### src/rtl/game_draw_sequencer.sv
// ---------------------------------------------------------------------------
// game_draw_sequencer
//
// Controller for the game-state drawing datapath. A game starts with a
// full-screen clear, then the grid, then the level board chosen by the
// latched difficulty. After that the machine sits in PLAY and serves
// redraw requests (one drawNum pass) and game-over events (end-of-game
// clear back to IDLE). The datapath drawers give no completion signal, so
// each phase is held for a fixed number of cycles.
//
// Ports
//   clk           system clock
//   resetn        asynchronous active-low reset
//   start         begin a game (only looked at in IDLE)
//   difficulty    00=EZ, 01=NORMAL, 1x=HARD; latched when start is taken
//   redraw_req    board changed, request a drawNum pass
//   game_over     win or timeout, request the end-of-game clear
//   clear         datapath clear enable
//   drawGrid      datapath grid enable
//   drawEZ        easy level-board enable
//   drawNORMAL    normal level-board enable
//   drawHARD      hard level-board enable
//   drawNum       live-board number enable
//   plot          VGA write enable, OR of the six enables
//   busy          high in every state except IDLE and PLAY
//   ready         high only in PLAY
//   level_loaded  one-cycle pulse on the first PLAY cycle after LEVEL
// ---------------------------------------------------------------------------
module game_draw_sequencer #(
    parameter int CLEAR_CYCLES = 19200,
    parameter int GRID_CYCLES  = 4096,
    parameter int NUM_CYCLES   = 4096,
    parameter int CNT_W        = 15
) (
    input  logic       clk,
    input  logic       resetn,
    input  logic       start,
    input  logic [1:0] difficulty,
    input  logic       redraw_req,
    input  logic       game_over,
    output logic       clear,
    output logic       drawGrid,
    output logic       drawEZ,
    output logic       drawNORMAL,
    output logic       drawHARD,
    output logic       drawNum,
    output logic       plot,
    output logic       busy,
    output logic       ready,
    output logic       level_loaded
);

    typedef enum logic [2:0] {
        IDLE    = 3'd0,
        CLR     = 3'd1,
        GRID    = 3'd2,
        LEVEL   = 3'd3,
        PLAY    = 3'd4,
        NUM     = 3'd5,
        END_CLR = 3'd6
    } state_t;

    // Terminal counts: a phase of N cycles ends when the counter reads N-1.
    localparam logic [CNT_W-1:0] CLEAR_LAST = CNT_W'(CLEAR_CYCLES - 1);
    localparam logic [CNT_W-1:0] GRID_LAST  = CNT_W'(GRID_CYCLES - 1);
    localparam logic [CNT_W-1:0] NUM_LAST   = CNT_W'(NUM_CYCLES - 1);

    state_t           state;
    logic [CNT_W-1:0] cnt;
    logic [1:0]       diff_q;
    logic             pend_redraw;
    logic             pend_over;
    logic             phase_last;

    // Decide whether the current timed phase is on its final cycle. The
    // level board and the number redraw share the same length. An encoding
    // outside the enum counts as "last" so the machine falls back to IDLE
    // instead of counting forever.
    always_comb begin
        phase_last = 1'b0;
        case (state)
            CLR, END_CLR: phase_last = (cnt == CLEAR_LAST);
            GRID:         phase_last = (cnt == GRID_LAST);
            LEVEL, NUM:   phase_last = (cnt == NUM_LAST);
            IDLE, PLAY:   phase_last = 1'b0;
            default:      phase_last = 1'b1;
        endcase
    end

    // Main sequencer. IDLE waits for start and keeps the pending flags
    // clear. Timed states count up and advance on their last cycle, while
    // collecting redraw/game-over requests so none is lost mid-phase
    // (except during the end-of-game clear, where they are meaningless).
    // PLAY serves game-over before redraw; a simultaneous redraw is dropped
    // because the board is about to be wiped anyway. level_loaded is
    // registered so it lines up with the first PLAY cycle.
    always_ff @(posedge clk or negedge resetn) begin
        if (!resetn) begin
            state        <= IDLE;
            cnt          <= '0;
            diff_q       <= 2'b00;
            pend_redraw  <= 1'b0;
            pend_over    <= 1'b0;
            level_loaded <= 1'b0;
        end else begin
            level_loaded <= 1'b0;
            case (state)
                IDLE: begin
                    cnt         <= '0;
                    pend_redraw <= 1'b0;
                    pend_over   <= 1'b0;
                    if (start) begin
                        diff_q <= difficulty;
                        state  <= CLR;
                    end
                end
                PLAY: begin
                    cnt <= '0;
                    if (game_over || pend_over) begin
                        state       <= END_CLR;
                        pend_over   <= 1'b0;
                        pend_redraw <= 1'b0;
                    end else if (redraw_req || pend_redraw) begin
                        state       <= NUM;
                        pend_redraw <= 1'b0;
                    end
                end
                default: begin
                    if (state != END_CLR) begin
                        pend_over   <= pend_over | game_over;
                        pend_redraw <= pend_redraw | redraw_req;
                    end
                    if (phase_last) begin
                        cnt <= '0;
                        case (state)
                            CLR:   state <= GRID;
                            GRID:  state <= LEVEL;
                            LEVEL: begin
                                state        <= PLAY;
                                level_loaded <= 1'b1;
                            end
                            NUM:   state <= PLAY;
                            END_CLR: begin
                                state       <= IDLE;
                                diff_q      <= 2'b00;
                                pend_over   <= 1'b0;
                                pend_redraw <= 1'b0;
                            end
                            default: state <= IDLE;
                        endcase
                    end else begin
                        cnt <= cnt + CNT_W'(1);
                    end
                end
            endcase
        end
    end

    // Moore decodes of the state register. Only one state is active at a
    // time, so at most one enable can be high in any cycle.
    always_comb begin
        clear      = (state == CLR) || (state == END_CLR);
        drawGrid   = (state == GRID);
        drawEZ     = (state == LEVEL) && (diff_q == 2'b00);
        drawNORMAL = (state == LEVEL) && (diff_q == 2'b01);
        drawHARD   = (state == LEVEL) && diff_q[1];
        drawNum    = (state == NUM);
        plot       = clear | drawGrid | drawEZ | drawNORMAL | drawHARD | drawNum;
        busy       = (state != IDLE) && (state != PLAY);
        ready      = (state == PLAY);
    end

endmodule

### config.mk
export PLATFORM = ihp-sg13g2
export DESIGN_NAME = game_draw_sequencer
export DESIGN_NICKNAME = d
export VERILOG_FILES = /design/src/rtl/game_draw_sequencer.sv
export SDC_FILE = /design/constraint.sdc
export NUM_CORES = 1
export LEC_CHECK = 0
export BUFFER_PORTS_ARGS = -buffer_cell sg13g2_buf_2
export CORE_AREA = 17 17 82 85
export DETAILED_ROUTE_END_ITERATION = 6
export DIE_AREA = 0 0 99 102
export GPL_TIMING_DRIVEN = 0
export PLACE_DENSITY = 0.87
export SLEW_MARGIN = 10
export SYNTH_ARGS = -nofsm -noshare
export SYNTH_HDL_FRONTEND = slang
export SYNTH_SLANG_ARGS = --single-unit
### constraint.sdc
create_clock -name clk -period 1.9 [get_ports clk]
set_input_delay 0.19 -clock clk [delete_from_list [all_inputs] [get_ports clk]]
set_output_delay 0.19 -clock clk [all_outputs]
set_load 0.01 [all_outputs]
==> metrics, run 1 <==
Vias=1073; post-detailed-route wirelength per cell=22.3 um; average via count per standard cell=6.39; vias in the first global route=1062; Synth Warn #=1; clock tree from TritonCTS=built; Max VDD drop=0.00536 V; Layout area overhead=10.8%; routability congestion estimate from global placement=0.451; clock slew seen by the registers of the worst setup and hold paths=0.08 ns; postcts setup bufs=0; Routed WL=3740 um; setup_tns=0 ns; HP Class=in2reg; Seq/Total Area, Yosys=49.4%; most frequently used cell type in the post-synthesis netlist=nor2_1; headroom to the max-slew limit=91.0%; vertical extent of the die=102 um; share of Yosys cell area claimed by the top area cell type=49.4%; Slew Viols, Final=0; Worst Path Arrival=1.68 ns; result of the run=finished clean; Post-Synthesis Net Count=146; count of inserted antenna diode cells=0; type of element capturing the critical path=register; antenna viol nets, final=0; total number of tap cells=0; drt initial violations=83; hold path cells=3; Max-Cap Viols=0; pre-CTS setup slack=0.331 ns; switching share of power=25.0%; fraction of final layout cells sized beyond drive strength 1=17.9%; final total power=1.36 mW; number of distinct library cell variants in the gate-level netlist after synthesis=27; cts bufs inserted=5; routed length on Metal3=1640 um; worst-case setup margin in the final layout=0.298 ns; leakage power total=111 nW; Worst Reg-to-Reg Cells=10; Mean Syn Cell Area=16.4 um2; first-pass iteration count of the detailed router=4; overall die area=10100 um2; Netlist Area Pre-Place=2280 um2; Int Pwr=1.02 mW; share of the clock period used by the worst path after layout=84.3%; number of standard cells after synthesis=139; CTS Root Buffer Type=buf_2; total track usage=5.59%; standard cell core area=4130 um2; portion of total power attributed to combinational logic=25.0%; CTS Sinks=23; skew final=0.0150 ns; final critical delay including setup and external delays=1.60 ns; Fin. Hold Viols=0; antenna violations before repair=0; Most used DFF post-synth=dfrbpq_1; unrepaired setup endpoints after global routing=false; CTS H-Tree Depth=2; Metal4 wire length=194 um; power spent charging and discharging nets=0.339 mW; aggregate global routing overflow=0; top cells by count, synth=nor2_1 (26), dfrbpq_1 (23), nand2_1 (10), xor2_1 (10), nand3_1 (8); Max Fanout on Critical Path=8; Metal2 layer wirelength in the final routing=1910 um; Data required, critical path=1.98 ns; Horiz. Die Dim=99 um; Placement Rows=17; number of buffers on the longest clock path=2; wire length of the first global-routing pass=6250 um; post-cts resize count=0; library cell with the largest summed area after synthesis=dfrbpq_1; final HPWL from detailed placement=2920 um; dominant cells by area after synthesis=dfrbpq_1 (49%), nor2_1 (8.3%), xor2_1 (6.4%); number of setup violations in the final report=0; DRC errors left=0; clock power share=11.4%; sequential power share=63.6%; transition at the pin with the smallest max-transition slack=0.227 ns; largest net degree at the start of global routing=9; Final nets=176; hold-fix buffer count after cts=0; Initial Util=55.2%; flip-flop and latch count after synthesis=23; type of the setup path with the least slack=reg2reg; quantity of I/O buffers inserted on ports=16; I/O Pins=17; pins over their fanout limit=0; insertion delay to the later sink of the worst-skew pair=0.21 ns; FMAX=0.624 GHz; startpoint type of the worst setup path=register; power density cells=537 nW/um2
## power by group through the flow
stage | combinational, mW | clock [mW] | sequential [mW]
floorplan | 0.235 | 0 | 0.862
global placement | 0.323 | 0 | 0.871
detailed placement | 0.340 | 0 | 0.875
CTS | 0.343 | 0.159 | 0.863
global route | 0.383 | 0.179 | 0.871
finish | 0.340 | 0.155 | 0.864
## cells by family after synthesis
logic type / synth area share [%]
buf+inv: 3.58
flops: 49.4
compound gates: 6.52
mux: 2.38
simple gates: 29.3
xor+xnor: 8.90
## placed cells by master, fill, tap and decap left out, drive strengths merged
cell type	instances
and3	3
mux2	3
nor2	27
dfrbpq	23
xor2	10
a21o	3
buf	31
a22oi	1
a21oi	5
nor4	2
nor3	5
nand2	12
xnor2	4
or2	6
nand3	8
and4	3
and2	2
inv	8
nand3b	1
o21ai	6
nand4	5
## final timing paths
kind                              to  slack (ns)  startpoint
max                          cnt[12]        0.30    state[2]
min                        pend_over        0.19   game_over
max reg2reg                  cnt[12]        0.30    state[2]
min reg2reg                   cnt[0]        0.32      cnt[0]
max in group asynchronous     cnt[0]        1.30      resetn
min in group asynchronous   state[2]        0.29      resetn
## state kept, by name (all words and copies together), names as in the netlist
signal and count:
level_loaded 1, state 3, diff_q 2, cnt 15, pend_over 1, pend_redraw 1
## final cells by class
type	count	area, um2
repair buffers	23	196
inverters	7	39.9
fillers	224	1600
clock buffers	5	45.4
clock inverters	1	5.44
multi-input cells	106	1070
flip-flops and latches	23	1130
plain buffers	3	41.7
## worst max-delay path: stages, from the launching register on
cell,delay [ns]
dfrbpq_1,0.19
buf_2,0.07
buf_1,0.15
inv_1,0.17
nand4_1,0.08
o21ai_1,0.09
o21ai_1,0.23
nand2_2,0.16
buf_8,0.11
buf_1,0.14
nor2_1,0.09
## metrics by stage
step | std cells | utilization, % | area [um2] | hold WS [ns]
final | 168 | 61.2 | 2530 | 0.185
after global routing | 168 | 61.2 | 2530 | 0.177
after CTS | 168 | 61.2 | 2530 | 0.183
after detailed placement | 162 | 60.0 | 2480 | 0.300
after global placement | 155 | 58.7 | 2430 | 0.294
after floorplan | 139 | - | 2280 | 0.277
## per-layer routing
layer   global-route usage, %  share of wire, %  up-vias
Metal4                  0.420               5.2        0
Metal3                   8.06                44       32
Metal2                   14.5                51      490
Metal5                      0                 0        -
Metal1                      -                 -      551
Note: power is estimated with default switching activity, not from simulation.
==> run 2, diff against run 1 <==
--- a/config.mk
+++ b/config.mk
@@ -6,11 +6,11 @@
 export NUM_CORES = 1
 export LEC_CHECK = 0
 export BUFFER_PORTS_ARGS = -buffer_cell sg13g2_buf_2
-export CORE_AREA = 17 17 82 85
+export CORE_AREA = 17 17 82 92
 export DETAILED_ROUTE_END_ITERATION = 6
-export DIE_AREA = 0 0 99 102
+export DIE_AREA = 0 0 99 109
 export GPL_TIMING_DRIVEN = 0
-export PLACE_DENSITY = 0.87
+export PLACE_DENSITY = 0.83
 export SLEW_MARGIN = 10
 export SYNTH_ARGS = -nofsm -noshare
 export SYNTH_HDL_FRONTEND = slang
==> constraint.sdc (replaced) <==
create_clock -name clk -period 1.45 [get_ports clk]
set_input_delay 0.145 -clock clk [delete_from_list [all_inputs] [get_ports clk]]
set_output_delay 0.145 -clock clk [all_outputs]
set_load 0.01 [all_outputs]
==> run 2 against run 1 <==
  * Die area rose by 6.9%
  * Worst setup slack lost 0.20 ns
  * Total power grew 40%
  * Routed wire length up 7.8%
  * Sequential power up 32%
  * Cell count grew 4.8%
  * Clock power rose by 72%
  * Clock skew fell by 0.011 ns
  * Non-clock buffer count is 8 higher
  * Global-route usage barely moved
  * Final area grew 4.7%
  * Sequential cell count unchanged
==> metrics, run 2 (synthesis results as in run 1) <==
result of the run=finished clean; largest incremental delay on the critical path=0.22 ns (about the same); Horiz. Die Dim=99 um (unchanged); insertion delay to the later sink of the worst-skew pair=0.19 ns (-0.02 ns); Regs by FF count=cnt (15), state (3), diff_q (2); antenna viol nets, final=0 (unchanged); fraction of final layout cells sized beyond drive strength 1=21.0% (+3.2 points); largest register by flop count=cnt; transition at the pin with the smallest max-transition slack=0.229 ns (+0.00226 ns); Data required, critical path=1.53 ns (-0.45 ns); Largest register FFs=15 (unchanged); type of element capturing the critical path=register; power density cells=716 nW/um2 (+33%); CTS H-Tree Depth=2 (unchanged); Worst Path Arrival=1.43 ns (-0.25 ns); first-pass iteration count of the detailed router=6 (+2); type of the setup path with the least slack=reg2reg; Vias=1109 (+3.4%); FMAX=0.740 GHz (+19%); clock tree from TritonCTS=built; DRC errors left=0 (unchanged); HP Class=in2async; Placement Rows=19 (+2); final HPWL from detailed placement=3050 um (+4.4%); number of setup violations in the final report=0 (unchanged); Slew Viols, Final=0 (unchanged); total track usage=5.54% (-0.046 points); drt initial violations=182 (+120%); multi-input combinational cell area=1090 um2 (+1.0%); fill count=256 (+14%); share of the clock period used by the worst path after layout=93.1% (+8.8 points); leading cell type in the layout, fill and taps excluded=nor2_1; total number of tap cells=0 (unchanged); Int Pwr=1.43 mW (+40%); worst-path cell with the longest stage delay=dfrbpq_2; aggregate global routing overflow=0 (unchanged); routability congestion estimate from global placement=0.449 (-0.31%); largest net degree at the start of global routing=9 (unchanged); startpoint type of the worst setup path=register; CTS Sinks=23 (unchanged); final critical delay including setup and external delays=1.35 ns (-0.251 ns); overall die area=10800 um2 (+6.9%); vertical extent of the die=109 um (+6.9%); count of inserted antenna diode cells=0 (unchanged); quantity of I/O buffers inserted on ports=16 (unchanged); ordered cell list for the critical path=and4_2, nand4_1, nor4_2, o21ai_1, buf_1, buf_1, or2_1, and2_1; vias in the first global route=1097 (+3.3%); Max-Cap Viols=0 (unchanged); most frequent cell on the critical path=buf_1; cts bufs inserted=5 (unchanged); Final nets=184 (+4.5%); Max VDD drop=0.00490 V (-8.5%); skew final=0.00366 ns (-0.0114 ns); standard cell core area=4620 um2 (+12%); setup_tns=0 ns (unchanged); clock power share=14.0% (+2.6 points); area used by sequential logic in the layout=1130 um2 (+0.32%); Max Fanout on Critical Path=4 (-4); CTS Root Buffer Type=buf_4; leakage power total=135 nW (+22%); switching share of power=24.6% (-0.36 points); post-layout util=57.3% (-3.9 points); headroom to the max-slew limit=90.9% (about the same); average via count per standard cell=6.30 (-1.3%); portion of total power attributed to combinational logic=25.7% (+0.7 points); commonest cells after routing, fill and taps aside=nor2_1 (26), dfrbpq_1 (21), buf_2 (19); Fin. Hold Viols=0 (unchanged); hold-fix buffer count after cts=0 (unchanged); number of buffers on the longest clock path=2 (unchanged); sequential power share=60.3% (-3.3 points); power spent charging and discharging nets=0.467 mW (+38%); Layout area overhead=16.0%; I/O Pins=17 (unchanged); pins over their fanout limit=0 (unchanged); post-detailed-route wirelength per cell=22.9 um (+2.9%); antenna violations before repair=0 (unchanged); Routed WL=4040 um (+7.8%); Initial Util=49.4% (-5.8 points); wire length of the first global-routing pass=6700 um (+7.2%); clock slew seen by the registers of the worst setup and hold paths=0.05 ns (-0.03 ns)
run 2: changes by cell type in the layout (fill, tap and decap cells not counted):
cell / previous run / this run
dfrbpq_2: 0 / 2
nor4_2: 1 / 2
buf_1: 7 / 12
buf_4: 0 / 7
buf_2: 23 / 19
inv_2: 1 / 2
nor4_1: 1 / 0
inv_1: 7 / 6
dfrbpq_1: 23 / 21
run 2: what timing repair did:
action / 4_1_cts / 5_1_grt
endpoints found under the hold margin: 0 / 0
gates resized for setup: 2 / 7
cloned: 0 / 0
pin swaps: 1 / 5
endpoints found under the setup margin: 8 / 12
setup buffers: 2 / 7
run 2: worst paths after layout:
| path | from | end | slack [ns] | cells after the start |
|---|---|---|---|---|
| max | cnt[1] | diff_q[0] | 0.1 | 8 |
| min reg2reg | pend_over | pend_over | 0.32 | 2 |
| min | resetn | state[0] | 0.13 | 1 |
| max in group asynchronous | resetn | cnt[3] | 0.52 | 4 |
| max reg2reg | cnt[1] | diff_q[0] | 0.1 | 8 |
| min in group clk | game_over | pend_over | 0.17 | 3 |
run 2: stage by stage:
stage	hold slack [ns]	instances	total power, mW	setup WS, ns	area (um2)
final	0.132	176	1.90	0.0994	2650
after global routing	0.122	176	2.00	-0.00920	2650
after CTS	0.129	169	1.86	0.000442	2570
after detailed placement	0.304	161	1.60	-0.100	2470
after global placement	0.291	155	1.57	0.0805	2430
after floorplan	0.242	139	1.44	0.215	2280
run 2: cell type report:
cell class	count	share of cell area, %
multi-input cells	106	41.0
plain buffers	3	1.58
repair buffers	31	10.2
clock buffers	5	2.74
inverters	7	1.58
clock inverters	1	0.206
flip-flops and latches	23	42.7
run 2: per-layer routing:
layer	track usage, %	vias to the layer above	wire [um]
Metal1	-	564	-
Metal2	14.4	511	2200
Metal3	8.30	31	1720
Metal4	0	3	115
Metal5	0	-	3
run 2: power groups by stage:
stage | clock (mW) | sequential (mW) | combinational, mW
floorplan | 0 | 1.13 | 0.307
global placement | 0 | 1.14 | 0.423
detailed placement | 0 | 1.15 | 0.448
CTS | 0.268 | 1.14 | 0.452
global route | 0.293 | 1.16 | 0.547
finish | 0.266 | 1.14 | 0.486
run 2: critical path, delay by kind of cell, from the launching register on:
kind,cells,cell delay (ns)
buffers and inverters,2,0.17
and+or+nand+nor,5,0.73
AOI/OAI and AO/OA,1,0.11
DFF,1,0.22
